===== src/rtl/mult_seq_if.sv =====
// mult_seq_if: start/busy/done handshake and operand/result bus
// for the sequential multiply-accumulate unit.
interface mult_seq_if #(
  parameter int WIDTH = 8
);
  logic               start;
  logic [WIDTH-1:0]   A_in;
  logic [WIDTH-1:0]   B_in;
  logic [WIDTH-1:0]   C_in;
  logic [2*WIDTH-1:0] P;
  logic               busy;
  logic               done;
  logic               ovf;

  modport master (
    output start, A_in, B_in, C_in,
    input  P, busy, done, ovf
  );

  modport slave (
    input  start, A_in, B_in, C_in,
    output P, busy, done, ovf
  );
endinterface


===== src/rtl/mult_seq.sv =====
// mult_seq: shift-and-add P = A*B + C, one multiplier bit per clock.
// Optional MULT_EARLY_EXIT_EN stops once remaining multiplier bits are zero.
module mult_seq #(
  parameter int WIDTH = 8
) (
  input  logic      clk,
  input  logic      reset,
  mult_seq_if.slave bus
);
  localparam int PW = 2 * WIDTH;
  localparam int CW = (WIDTH > 1) ? $clog2(WIDTH) : 1;
  localparam logic [CW-1:0] LAST = CW'(WIDTH - 1);

  typedef enum logic [1:0] {
    IDLE,
    RUN,
    DONE
  } state_t;

  state_t           state;
  logic [PW-1:0]    mcand;
  logic [PW-1:0]    p;
  logic [WIDTH-1:0] mplier;
  logic [CW-1:0]    cnt;
  logic             busy;
  logic             done;
  logic             last;

`ifdef MULT_EARLY_EXIT_EN
  assign last = ((mplier >> 1) == '0) || (cnt == LAST);
`else
  assign last = (cnt == LAST);
`endif

  always_ff @(posedge clk or posedge reset) begin
    if (reset) begin
      state  <= IDLE;
      mcand  <= '0;
      mplier <= '0;
      p      <= '0;
      cnt    <= '0;
      busy   <= 1'b0;
      done   <= 1'b0;
    end else begin
      unique case (state)
        IDLE: begin
          if (bus.start) begin
            mcand  <= PW'(bus.A_in);
            mplier <= bus.B_in;
            p      <= PW'(bus.C_in);
            cnt    <= '0;
            busy   <= 1'b1;
            state  <= RUN;
          end
        end
        RUN: begin
          if (mplier[0]) p <= p + mcand;
          mcand  <= mcand << 1;
          mplier <= mplier >> 1;
          cnt    <= cnt + 1'b1;
          if (last) begin
            done  <= 1'b1;
            state <= DONE;
          end
        end
        DONE: begin
          done  <= 1'b0;
          busy  <= 1'b0;
          state <= IDLE;
        end
        default: begin
          done  <= 1'b0;
          busy  <= 1'b0;
          state <= IDLE;
        end
      endcase
    end
  end

  assign bus.P    = p;
  assign bus.busy = busy;
  assign bus.done = done;
  assign bus.ovf  = |p[PW-1:WIDTH];
endmodule


===== src/flat_wrapper.sv =====
// flat-port wrapper written by rule: the top's interface ports become plain ports
module mult_seq_flat 
#(
  parameter int WIDTH = 8
)
  (clk, reset, bus_start, bus_A_in, bus_B_in, bus_C_in, bus_P, bus_busy, bus_done, bus_ovf);
  mult_seq_if #(.WIDTH(WIDTH)) bus_i ();
  input  logic clk;
  input  logic reset;
  input wire logic [$bits(bus_i.start)-1:0] bus_start;
  input wire logic [$bits(bus_i.A_in)-1:0] bus_A_in;
  input wire logic [$bits(bus_i.B_in)-1:0] bus_B_in;
  input wire logic [$bits(bus_i.C_in)-1:0] bus_C_in;
  output wire logic [$bits(bus_i.P)-1:0] bus_P;
  output wire logic [$bits(bus_i.busy)-1:0] bus_busy;
  output wire logic [$bits(bus_i.done)-1:0] bus_done;
  output wire logic [$bits(bus_i.ovf)-1:0] bus_ovf;
  assign bus_i.start = bus_start;
  assign bus_i.A_in = bus_A_in;
  assign bus_i.B_in = bus_B_in;
  assign bus_i.C_in = bus_C_in;
  assign bus_P = bus_i.P;
  assign bus_busy = bus_i.busy;
  assign bus_done = bus_i.done;
  assign bus_ovf = bus_i.ovf;
  mult_seq #(.WIDTH(WIDTH)) u_core (.clk(clk), .reset(reset), .bus(bus_i));
endmodule

===== config.mk =====
export PLATFORM = asap7
export DESIGN_NAME = mult_seq_flat
export DESIGN_NICKNAME = d
export VERILOG_FILES = /design/src/rtl/mult_seq_if.sv /design/src/rtl/mult_seq.sv /design/src/flat_wrapper.sv
export SDC_FILE = /design/constraint.sdc
export NUM_CORES = 1
export LEC_CHECK = 0
export BUFFER_PORTS_ARGS = -buffer_cell BUFx2_ASAP7_75t_R
export CORE_MARGIN = 0.5
export CORE_UTILIZATION = 53
export CORNER = BC
export CTS_CLUSTER_SIZE = 30
export DETAILED_ROUTE_END_ITERATION = 10
export GPL_TIMING_DRIVEN = 0
export HOLD_SLACK_MARGIN = 12.0
export PLACE_DENSITY = 0.79
export SYNTH_ARGS = -nofsm -noshare
export SYNTH_HDL_FRONTEND = slang
export SYNTH_SLANG_ARGS = --single-unit

===== constraint.sdc =====
# times in ps, capacitances in fF
create_clock -name clk -period 240 [get_ports clk]
set_input_delay 48 -clock clk [delete_from_list [all_inputs] [get_ports clk]]
set_output_delay 48 -clock clk [all_outputs]
set_load 10 [all_outputs]

==> impl_metrics.env, run 1 <==
export IMPL_status="finished, violations left"
export IMPL_failed_checks="negative setup slack"
export IMPL_cts_hold_buffers_added=0
export IMPL_via_per_inst=6.89
export IMPL_synth_largest_area_cell="DFFASRHQNx1_ASAP7_75t_R"
export IMPL_clk_root_buffer_cell="BUFx2_ASAP7_75t_R"
export IMPL_post_route_period_util_pct=105
export IMPL_yosys_area_top_type_share_pct=36.5
export IMPL_timing_setup_critical_path_class="reg2reg"
export IMPL_synth_flop_cell="DFFASRHQNx1_ASAP7_75t_R"
export IMPL_cts_path_max_buffers=2
export IMPL_clock_skew_final_ps=6.53
export IMPL_die_x_um=10.6
export IMPL_globalRouteOverflowTotal=0
export IMPL_power_density_nw_per_um2=49500
export IMPL_fmaxAchievable_mhz=3950
export IMPL_io_pins=46
export IMPL_rows=35
export IMPL_die_area_um2=112
export IMPL_drive_above_1_share_pct=42.8
export IMPL_slew_viol_final=0
export IMPL_gp_congestion=0.556
export IMPL_vias=3639
export IMPL_grt_most_used_layer="M2"
export IMPL_detail_route_antenna_nets=0
export IMPL_required_time_of_the_worst_setup_path_ps=269
export IMPL_routed_wirelength_um=950
export IMPL_synth_adder_area_share_pct=2.03
export IMPL_grtUsageTotal_pct=10.4
export IMPL_grt_util_m4_pct=2.29
export IMPL_design_core_area_um2=90.3
export IMPL_synth_seq_area_share_pct=36.5
export IMPL_wl_cell_um=1.80
export IMPL_antenna_cells=0
export IMPL_htreeDepth=2
export IMPL_die_y_um=10.6
export IMPL_syn_mean_instance_area_um2=0.144
export IMPL_area_delta_synth_final_pct=21.1
export IMPL_hpwlAfterDp_um=704
export IMPL_finalHoldViolations=0
export IMPL_syn_cell_area_um2=48.8
export IMPL_yosys_area_share_xor_xnor_pct=9.70
export IMPL_cp_data_arrival_time_ps=281
export IMPL_cts_made_buffers=5
export IMPL_synth_compound_area_share_pct=29.2
export IMPL_synth_top_cells_by_area="DFFASRHQNx1_ASAP7_75t_R (36%), OA211x2_ASAP7_75t_R (5.3%), NAND2x1_ASAP7_75t_R (4.8%)"
export IMPL_finalWorstSetupSlack_ps=-13.0
export IMPL_cp_start_kind="register"
export IMPL_drt_initial_drc_count=97
export IMPL_async_reset_ff_share_pct=100
export IMPL_maxCapViolations=0
export IMPL_clk_pin_slew_ps=35
export IMPL_worst_slew_pin_transition_ps=101
export IMPL_number_of_storage_elements_in_the_synthesis_netlist=47
export IMPL_grt_first_pass_wirelength_um=1490
export IMPL_yosysWarnings=1
export IMPL_combinational_family_with_the_most_area_after_synthesis="compound AO/OA/AOI/OAI gates"
export IMPL_tritoncts="done"
export IMPL_detail_route_first_pass_iterations=2
export IMPL_route_detailed_drc=0
export IMPL_final_period_minus_worst_setup_slack_ps=253
export IMPL_cp_end_kind="register"
export IMPL_ys_types=38
export IMPL_timing_critical_path_fanout_max=4
export IMPL_final_core_utilization_pct=65.5
export IMPL_hp_class="in2reg"
export IMPL_post_synth_and_or_nand_nor_area_fraction_pct=14.8
export IMPL_vdd_ir_drop_worst_uv=13800
export IMPL_grt_start_max_net_pins=23
export IMPL_groute_layer_m2_usage_pct=24.4
export IMPL_grt_setup_unrepaired="true"
export IMPL_finalNetCount=485
export IMPL_floorplan_initialDensity_pct=54.1
export IMPL_max_slew_margin_pct=68.5
export IMPL_tritoncts_num_sinks=47
export IMPL_placedCellCount=503
export IMPL_stdcell_count=528
export IMPL_first_global_vias=3304
export IMPL_port_buffer_count=45
export IMPL_gr_usage_m3_pct=22.0
export IMPL_worst_skew_pair_late_latency_ps=44
export IMPL_p_leak_nw=31.6
export IMPL_number_of_cells_produced_by_synthesis=340
export IMPL_final_setup_viol_count=5
==> cell families after synthesis <==
group	Yosys count
simple gates	78
fa+ha+maj	7
buf+inv	58
xor+xnor	29
flops	47
other cells	1
compound gates	120
==> report_power, final <==
part	internal, mW	switching (mW)	total (mW)
combinational	1.03	1.12	2.15
clock	0.0690	0.0999	0.169
sequential	0.489	0.125	0.614
==> per-stage QoR <==
stage	setup TNS (ps)	hold WS [ps]	setup slack, ps	power (mW)	instance area (um^2)
final	-51.6	14.8	-13.0	2.93	59.1
after global routing	-88.2	14.6	-18.2	3.01	59.1
after CTS	-43.3	16.4	-11.5	2.87	58.1
after detailed placement	-68.0	38.7	-16.6	2.67	56.6
after global placement	-62.8	38.2	-15.8	2.65	56.2
after floorplan	-48.3	37.2	-12.3	2.45	50.9
==> registers in the layout, summed over array words and instances (netlist names) <==
| signal | count |
|---|---|
| u_core.bus.P | 16 |
| u_core.bus.busy | 1 |
| u_core.mcand | 16 |
| u_core.bus.done | 1 |
| u_core.cnt | 3 |
| u_core.state | 2 |
| u_core.mplier | 8 |
==> placed cells by master, fill, tap and decap left out, types with 2 or more instances in the layout <==
| master | n |
|---|---|
| AND4x1_ASAP7_75t_R | 2 |
| OR4x1_ASAP7_75t_R | 8 |
| BUFx2_ASAP7_75t_R | 64 |
| INVx1_ASAP7_75t_R | 27 |
| AO32x1_ASAP7_75t_R | 3 |
| AO211x2_ASAP7_75t_R | 2 |
| OR3x1_ASAP7_75t_R | 5 |
| OA22x2_ASAP7_75t_R | 4 |
| NAND2x1_ASAP7_75t_R | 27 |
| AO22x1_ASAP7_75t_R | 5 |
| OAI22x1_ASAP7_75t_R | 10 |
| TIEHIx1_ASAP7_75t_R | 47 |
| OAI21x1_ASAP7_75t_R | 15 |
| DFFASRHQNx1_ASAP7_75t_R | 47 |
| BUFx3_ASAP7_75t_R | 24 |
| MAJx2_ASAP7_75t_R | 6 |
| BUFx8_ASAP7_75t_R | 2 |
| BUFx4f_ASAP7_75t_R | 2 |
| AO21x1_ASAP7_75t_R | 23 |
| XNOR2x1_ASAP7_75t_R | 6 |
| NOR2x1_ASAP7_75t_R | 4 |
| OR2x2_ASAP7_75t_R | 9 |
| AND2x2_ASAP7_75t_R | 9 |
| OA21x2_ASAP7_75t_R | 14 |
| BUFx6f_ASAP7_75t_R | 7 |
| XNOR2x2_ASAP7_75t_R | 12 |
| OA211x2_ASAP7_75t_R | 22 |
| XOR2x2_ASAP7_75t_R | 11 |
| NAND3x1_ASAP7_75t_R | 3 |
| AOI21x1_ASAP7_75t_R | 16 |
| AND3x1_ASAP7_75t_R | 10 |
==> cell type report <==
| type | count | area (um^2) |
|---|---|---|
| flip-flops and latches | 47 | 17.8 |
| inverters | 29 | 1.31 |
| well taps | 70 | 2.04 |
| tie cells | 47 | 2.06 |
| plain buffers | 29 | 2.61 |
| multi-input cells | 234 | 27.2 |
| repair buffers | 64 | 5.31 |
| clock buffers | 7 | 0.714 |
| fillers | 474 | 31.2 |
| clock inverters | 1 | 0.0875 |
==> worst max-delay path, cell delays in order, from the launching register on <==
cell and delay, ps:
DFFASRHQNx1_ASAP7_75t_R 56, INVx2_ASAP7_75t_R 14, FAx1_ASAP7_75t_R 22, MAJx2_ASAP7_75t_R 26, OR4x1_ASAP7_75t_R 26, AO21x1_ASAP7_75t_R 20, OA211x2_ASAP7_75t_R 25, XOR2x2_ASAP7_75t_R 21
OA21x2_ASAP7_75t_R 18, OAI21x1_ASAP7_75t_R 8
==> metal layers <==
metal | part of all wire [%] | vias to the layer above | wire (um)
M5 | 2.3 | 0 | 22
M6 | 0 | 0 | 0
M4 | 7.6 | 35 | 72
M2 | 37 | 2036 | 355
M3 | 53 | 207 | 500
M1 | - | 1361 | -
M7 | 0 | - | 0
==> worst paths after layout <==
path                                               from  slack, ps  depth (start not counted)                           end
setup / recovery            u_core.mcand[1]$_DFFE_PP0P_        -13                          9  u_core.bus.P[12]$_DFFE_PP0P_
hold / removal                              bus_B_in[7]         15                          2  u_core.mplier[7]$_DFFE_PP0P_
setup reg to reg            u_core.mcand[1]$_DFFE_PP0P_        -13                          9  u_core.bus.P[12]$_DFFE_PP0P_
hold reg to reg            u_core.mcand[14]$_DFFE_PP0P_         39                          1  u_core.mcand[15]$_DFFE_PP0P_
max in group asynchronous                         reset        142                          4  u_core.bus.P[14]$_DFFE_PP0P_
min in group asynchronous                         reset         21                          2  u_core.mplier[7]$_DFFE_PP0P_
==> synth_stat cells, drive strengths merged, types with 4 or more instances <==
cell	n
AND3	10
XNOR2	18
INV	29
OAI21	15
MAJ	6
AO21	23
OA211	22
XOR2	11
OR4	8
OR3	5
BUF	29
OAI22	10
DFFASRHQN	47
OA22	4
AND2	9
AOI21	16
NOR2	4
OA21	14
NAND2	27
AO22	6
OR2	9
==> timing repair <==
item / 4_1_cts / 5_1_grt
setup endpoints to repair: 7 / 11
setup buffers: 7 / 10
pin swaps: 7 / 7
hold endpoints to repair: 0 / 0
gates resized for setup: 4 / 3
Note: power is estimated with default switching activity, not from simulation.
==> run 2, diff against run 1 <==
CORE_MARGIN = 1.5   (was 0.5)
CORE_UTILIZATION = 59   (was 53)
PLACE_DENSITY = 0.83   (was 0.79)
RECOVER_POWER = 100   (was default)
clock period = 260 ps   (was 240 ps; I/O delays follow)
==> impl_metrics.env, run 2 (synthesized netlist as in run 1, its figures left out) <==
export IMPL_worst_path_slowest_cell="DFFASRHQNx1_ASAP7_75t_R"
export IMPL_vdd_ir_drop_worst_uv=11400
export IMPL_worstHoldPathCells=2
export IMPL_power_density_nw_per_um2=46000
export IMPL_power_clock_fraction_pct=6.2
export IMPL_leading_cell_types_in_the_layout_fill_and_taps_excluded="BUFx2_ASAP7_75t_R (71), DFFASRHQNx1_ASAP7_75t_R (47), TIEHIx1_ASAP7_75t_R (47), INVx1_ASAP7_75t_R (28), NAND2x1_ASAP7_75t_R (27)"
export IMPL_route_detailed_drc=0
export IMPL_detail_route_antenna_nets=0
export IMPL_worst_skew_pair_late_latency_ps=42
export IMPL_switching_power_mw=1.22
export IMPL_cts_made_buffers=5
export IMPL_place_area_um2=56.5
export IMPL_n_fill_cell=436
export IMPL_grt_setup_unrepaired="false"
export IMPL_p_int_mw=1.42
export IMPL_wl_m4_um=108
export IMPL_required_time_of_the_worst_setup_path_ps=289
export IMPL_routed_length_on_m2_um=338
export IMPL_grtUsageTotal_pct=8.02
export IMPL_antenna_cells=0
export IMPL_cp_data_arrival_time_ps=284
export IMPL_swShare_pct=46.2
export IMPL_first_global_vias=3251
export IMPL_floorplan_initialDensity_pct=60.4
export IMPL_vias=3556
export IMPL_fmaxAchievable_mhz=3930
export IMPL_clock_skew_final_ps=3.86
export IMPL_drt_initial_drc_count=105
export IMPL_drive_above_1_share_pct=41.0
export IMPL_gp_congestion=0.557
export IMPL_max_slew_margin_pct=73.0
export IMPL_cp_num_buf_inv=1
export IMPL_port_buffer_count=45
export IMPL_clk_pin_slew_ps=32
export IMPL_hpwlAfterDp_um=754
export IMPL_cp_end_kind="register"
export IMPL_cts_path_max_buffers=2
export IMPL_globalRouteOverflowTotal=0
export IMPL_critical_path_cell_chain="INVx1 -> FAx1 -> MAJx2 -> OR4x1 -> AO21x1 -> OA211x2 -> XOR2x2 -> OA21x2 -> OAI21x1"
export IMPL_share_seq_of_total_power_pct=21.6
export IMPL_final_common_cell="BUFx2_ASAP7_75t_R"
export IMPL_area_delta_synth_final_pct=17.6
export IMPL_die_area_um2=146
export IMPL_timing_critical_path_fanout_max=2
export IMPL_design_core_area_um2=80.8
export IMPL_grt_first_pass_wirelength_um=1570
export IMPL_clk_root_buffer_cell="BUFx2_ASAP7_75t_R"
export IMPL_io_pins=46
export IMPL_worst_slew_pin_transition_ps=86.3
export IMPL_cp_start_kind="register"
export IMPL_slew_viol_final=0
export IMPL_worstSetupPathDepth=9
export IMPL_tritoncts_num_sinks=47
export IMPL_status="complete, no violations"
export IMPL_tritoncts="done"
export IMPL_p_comb_share_pct=72.2
export IMPL_finalHoldViolations=0
export IMPL_finalNetCount=473
export IMPL_reg2reg_depth=9
export IMPL_path_delay_family="compound AO/OA/AOI/OAI gates"
export IMPL_maxCapViolations=0
export IMPL_timing_critical_path_slowest_cell_delay_ps=49
export IMPL_rows=33
export IMPL_finalInstanceArea_um2=57.4
export IMPL_die_y_um=12.1
export IMPL_die_x_um=12.1
export IMPL_detail_route_first_pass_iterations=4
export IMPL_htreeDepth=2
export IMPL_hp_class="in2reg"
export IMPL_p_leak_nw=29.7
export IMPL_routed_wirelength_um=968
export IMPL_detailroute_wirelength_m3_um=490
export IMPL_final_period_minus_worst_setup_slack_ps=254
export IMPL_grt_start_max_net_pins=21
export IMPL_timing_setup_critical_path_class="reg2reg"
export IMPL_setup_total_negative_slack_ps=0
export IMPL_wl_cell_um=1.89
export IMPL_post_route_period_util_pct=97.9
export IMPL_final_setup_viol_count=0
export IMPL_via_per_inst=6.95
## run 2: repair_timing
action,CTS,global route
hold buffers,0,0
setup buffers,1,4
gates resized for setup,0,0
setup endpoints to repair,2,4
endpoints found under the hold margin,0,0
## run 2: cell type report
| type | count | area, um^2 | area share, % |
|---|---|---|---|
| inverter | 29 | 1.28 | 2.23 |
| timing repair buffer | 52 | 3.85 | 6.70 |
| buffer | 29 | 2.48 | 4.31 |
| clock buffer | 7 | 0.773 | 1.35 |
| tie | 47 | 2.06 | 3.58 |
| tap | 66 | 1.92 | 3.35 |
| clock inverter | 1 | 0.0729 | 0.127 |
| multi-input combinational | 234 | 27.2 | 47.3 |
| sequential | 47 | 17.8 | 31.0 |
## run 2: path summary, 6_finish.rpt
kind | start | end | slack (ps)
min in group asynchronous | reset | u_core.bus.P[13]$_DFFE_PP0P_ | 22
max in group asynchronous | reset | u_core.mcand[2]$_DFFE_PP0P_ | 167
setup / recovery | u_core.mcand[1]$_DFFE_PP0P_ | u_core.bus.P[12]$_DFFE_PP0P_ | 6
setup reg to reg | u_core.mcand[1]$_DFFE_PP0P_ | u_core.bus.P[12]$_DFFE_PP0P_ | 6
hold reg to reg | u_core.mplier[1]$_DFFE_PP0P_ | u_core.mplier[1]$_DFFE_PP0P_ | 39
hold / removal | bus_B_in[7] | u_core.mplier[7]$_DFFE_PP0P_ | 21
## run 2: routing by layer
layer / vias up / share of wire [%] / GRT usage, %
M7: - / 0 / 0
M6: 0 / 0 / 0
M5: 0 / 3.2 / 2.13
M4: 35 / 11 / 2.28
M3: 236 / 51 / 16.7
M2: 1947 / 35 / 17.8
M1: 1338 / - / -
## run 2: per-stage QoR
step           cells  total power, mW  worst slack [ps]  util, %  hold slack [ps]
4_1_cts          508             2.63             0.915     71.1             20.7
3_3_place_gp     497             2.44              5.08     69.4             38.1
3_5_place_dp     499             2.47              4.70     69.9             39.0
2_1_floorplan    386             2.26              3.08        -             37.2
5_1_grt          512             2.73             0.159     71.1             18.6
6_report         512             2.64              5.50     71.1             21.0
## run 2: power by group through the flow
stage | registers [mW] | clock network [mW] | logic (mW)
final | 0.570 | 0.164 | 1.91
after global routing | 0.580 | 0.173 | 1.97
after CTS | 0.573 | 0.165 | 1.89
after detailed placement | 0.582 | 0 | 1.89
after global placement | 0.578 | 0 | 1.86
after floorplan | 0.565 | 0 | 1.69
## run 2: worst reg2reg max path, stage by stage (launching register included)
cell	delay (ps)
DFFASRHQNx1_ASAP7_75t_R	49
INVx1_ASAP7_75t_R	18
FAx1_ASAP7_75t_R	26
MAJx2_ASAP7_75t_R	27
OR4x1_ASAP7_75t_R	28
AO21x1_ASAP7_75t_R	22
OA211x2_ASAP7_75t_R	25
XOR2x2_ASAP7_75t_R	22
OA21x2_ASAP7_75t_R	18
OAI21x1_ASAP7_75t_R	8
==> run 3, diff against run 2 <==
PLACE_DENSITY = 0.9   (was 0.83)
==> impl_metrics.env, run 3 (synthesized netlist as in run 1, its figures left out) <==
export IMPL_worst_slew_pin_transition_ps=75.8
export IMPL_rows=33
export IMPL_detail_route_first_pass_iterations=4
export IMPL_reg2reg_setup_slack_ps=3
export IMPL_design_core_area_um2=80.8
export IMPL_io_pins=46
export IMPL_critical_path_cell_chain="INVx2 -> FAx1 -> MAJx2 -> OR4x1 -> AND2x2 -> XOR2x2 -> AND3x1 -> AO21x1 -> AO22x1"
export IMPL_finalNetCount=474
export IMPL_final_common_cell="BUFx2_ASAP7_75t_R"
export IMPL_wl_cell_um=1.94
export IMPL_power_density_nw_per_um2=46100
export IMPL_clk_pin_slew_ps=35
export IMPL_grtUsageTotal_pct=8.30
export IMPL_tritoncts_num_sinks=47
export IMPL_finalHoldViolations=0
export IMPL_placedCellCount=497
export IMPL_routed_wirelength_um=996
export IMPL_final_core_utilization_pct=71.1
export IMPL_grt_start_max_net_pins=48
export IMPL_globalRouteOverflowTotal=0
export IMPL_worst_path_slowest_cell="DFFASRHQNx1_ASAP7_75t_R"
export IMPL_crit_path_start="u_core.bus.P[1]$_DFFE_PP0P_"
export IMPL_clk_root_buffer_cell="BUFx2_ASAP7_75t_R"
export IMPL_worst_skew_pair_late_latency_ps=44
export IMPL_final_period_minus_worst_setup_slack_ps=257
export IMPL_first_global_vias=3445
export IMPL_area_delta_synth_final_pct=17.6
export IMPL_cp_num_buf_inv=1
export IMPL_vias=3617
export IMPL_hp_class="in2async"
export IMPL_n_fill_cell=399
export IMPL_floorplan_initialDensity_pct=60.4
export IMPL_post_route_period_util_pct=98.7
export IMPL_cp_data_arrival_time_ps=287
export IMPL_switching_power_mw=1.24
export IMPL_path_delay_family="simple AND/OR/NAND/NOR gates"
export IMPL_fmaxAchievable_mhz=3900
export IMPL_via_per_inst=7.05
export IMPL_port_buffer_count=45
export IMPL_cts_path_max_buffers=2
export IMPL_cts_hold_buffers_added=0
export IMPL_worst_r2r_endpoint="u_core.bus.P[6]$_DFFE_PP0P_"
export IMPL_drt_initial_drc_count=91
export IMPL_worstSetupEndpoint="u_core.bus.P[6]$_DFFE_PP0P_"
export IMPL_timing_critical_path_slowest_cell_delay_ps=56
export IMPL_stdcell_count=513
export IMPL_die_x_um=12.1
export IMPL_gp_congestion=0.562
export IMPL_final_setup_viol_count=0
export IMPL_p_leak_nw=29.7
export IMPL_required_time_of_the_worst_setup_path_ps=290
export IMPL_clock_skew_final_ps=5.22
export IMPL_worstReg2RegStart="u_core.bus.P[1]$_DFFE_PP0P_"
export IMPL_cp_end_kind="register"
export IMPL_detail_route_antenna_nets=0
export IMPL_die_y_um=12.1
export IMPL_grt_first_pass_wirelength_um=1620
export IMPL_antenna_cells=0
export IMPL_htreeDepth=2
export IMPL_p_int_mw=1.41
export IMPL_timing_setup_critical_path_class="reg2reg"
export IMPL_reg2reg_depth=9
export IMPL_setup_total_negative_slack_ps=0
export IMPL_power_clock_fraction_pct=5.9
export IMPL_vdd_ir_drop_worst_uv=13000
export IMPL_leading_cell_types_in_the_layout_fill_and_taps_excluded="BUFx2_ASAP7_75t_R (71), DFFASRHQNx1_ASAP7_75t_R (47), TIEHIx1_ASAP7_75t_R (47), INVx1_ASAP7_75t_R (28), NAND2x1_ASAP7_75t_R (27)"
export IMPL_die_area_um2=146
export IMPL_maxCapViolations=0
export IMPL_worstSetupPathDepth=9
export IMPL_route_detailed_drc=0
export IMPL_grt_setup_unrepaired="true"
export IMPL_tritoncts="done"
export IMPL_swShare_pct=46.7
export IMPL_max_slew_margin_pct=76.3
export IMPL_drive_above_1_share_pct=41.2
export IMPL_hpwlAfterDp_um=725
export IMPL_status="complete, no violations"
export IMPL_share_seq_of_total_power_pct=21.5
export IMPL_slew_viol_final=0
export IMPL_cts_made_buffers=5
export IMPL_timing_critical_path_fanout_max=4
export IMPL_p_comb_share_pct=72.6
export IMPL_cp_start_kind="register"
run 3: metal layers:
layer  vias up  global-route usage (%)  routed length (um)
M1        1341                       -                   -
M2        1991                    18.9                 336
M3         248                    17.2                 517
M4          37                    2.07                 111
M5           0                    2.13                  31
M6           0                       0                   0
M7           -                       0                   0
run 3: what timing repair did:
action / 4_1_cts / 5_1_grt
pin swaps: 0 / 1
setup buffers: 3 / 3
endpoints found under the setup margin: 3 / 3
gates resized for setup: 0 / 0
endpoints found under the hold margin: 0 / 0
run 3: stage by stage:
stage | area, um^2 | setup slack, ps | hold slack (ps) | power [mW]
floorplan | 50.9 | 3.08 | 37.2 | 2.26
global placement | 56.1 | 5.55 | 38.2 | 2.44
detailed placement | 56.1 | 1.86 | 38.7 | 2.47
CTS | 57.1 | 1.08 | 19.0 | 2.63
global route | 57.5 | -1.65 | 10.4 | 2.73
finish | 57.5 | 3.29 | 10.5 | 2.65
run 3: cell type report:
type	count	area (um^2)	area share (%)
Clock buffer	6	0.598	1.04
Inverter	29	1.28	2.23
Timing Repair Buffer	53	3.94	6.85
Clock inverter	2	0.175	0.304
Buffer	29	2.48	4.31
Multi-Input combinational cell	234	27.2	47.3
Tap cell	66	1.92	3.35
Tie cell	47	2.06	3.58
Sequential cell	47	17.8	31.0
run 3: power by group through the flow:
stage | combinational (mW) | clock (mW) | sequential (mW)
2_1_floorplan | 1.69 | 0 | 0.565
3_3_place_gp | 1.86 | 0 | 0.578
3_5_place_dp | 1.89 | 0 | 0.583
4_1_cts | 1.90 | 0.156 | 0.571
5_1_grt | 1.99 | 0.164 | 0.578
6_report | 1.92 | 0.155 | 0.569
run 3: worst min-delay path by stage:
stage                                            start                           end  slack (ps)  cells past startpoint
after floorplan           u_core.mplier[1]$_DFFE_PP0P_  u_core.mplier[1]$_DFFE_PP0P_          37                      1
after global placement    u_core.mplier[4]$_DFFE_PP0P_  u_core.mplier[4]$_DFFE_PP0P_          38                      1
after detailed placement  u_core.mplier[1]$_DFFE_PP0P_  u_core.mplier[1]$_DFFE_PP0P_          39                      1
after CTS                                  bus_B_in[7]  u_core.mplier[7]$_DFFE_PP0P_          19                      2
after global routing                             reset  u_core.bus.P[13]$_DFFE_PP0P_          10                      2
final                                            reset  u_core.bus.P[13]$_DFFE_PP0P_          11                      2
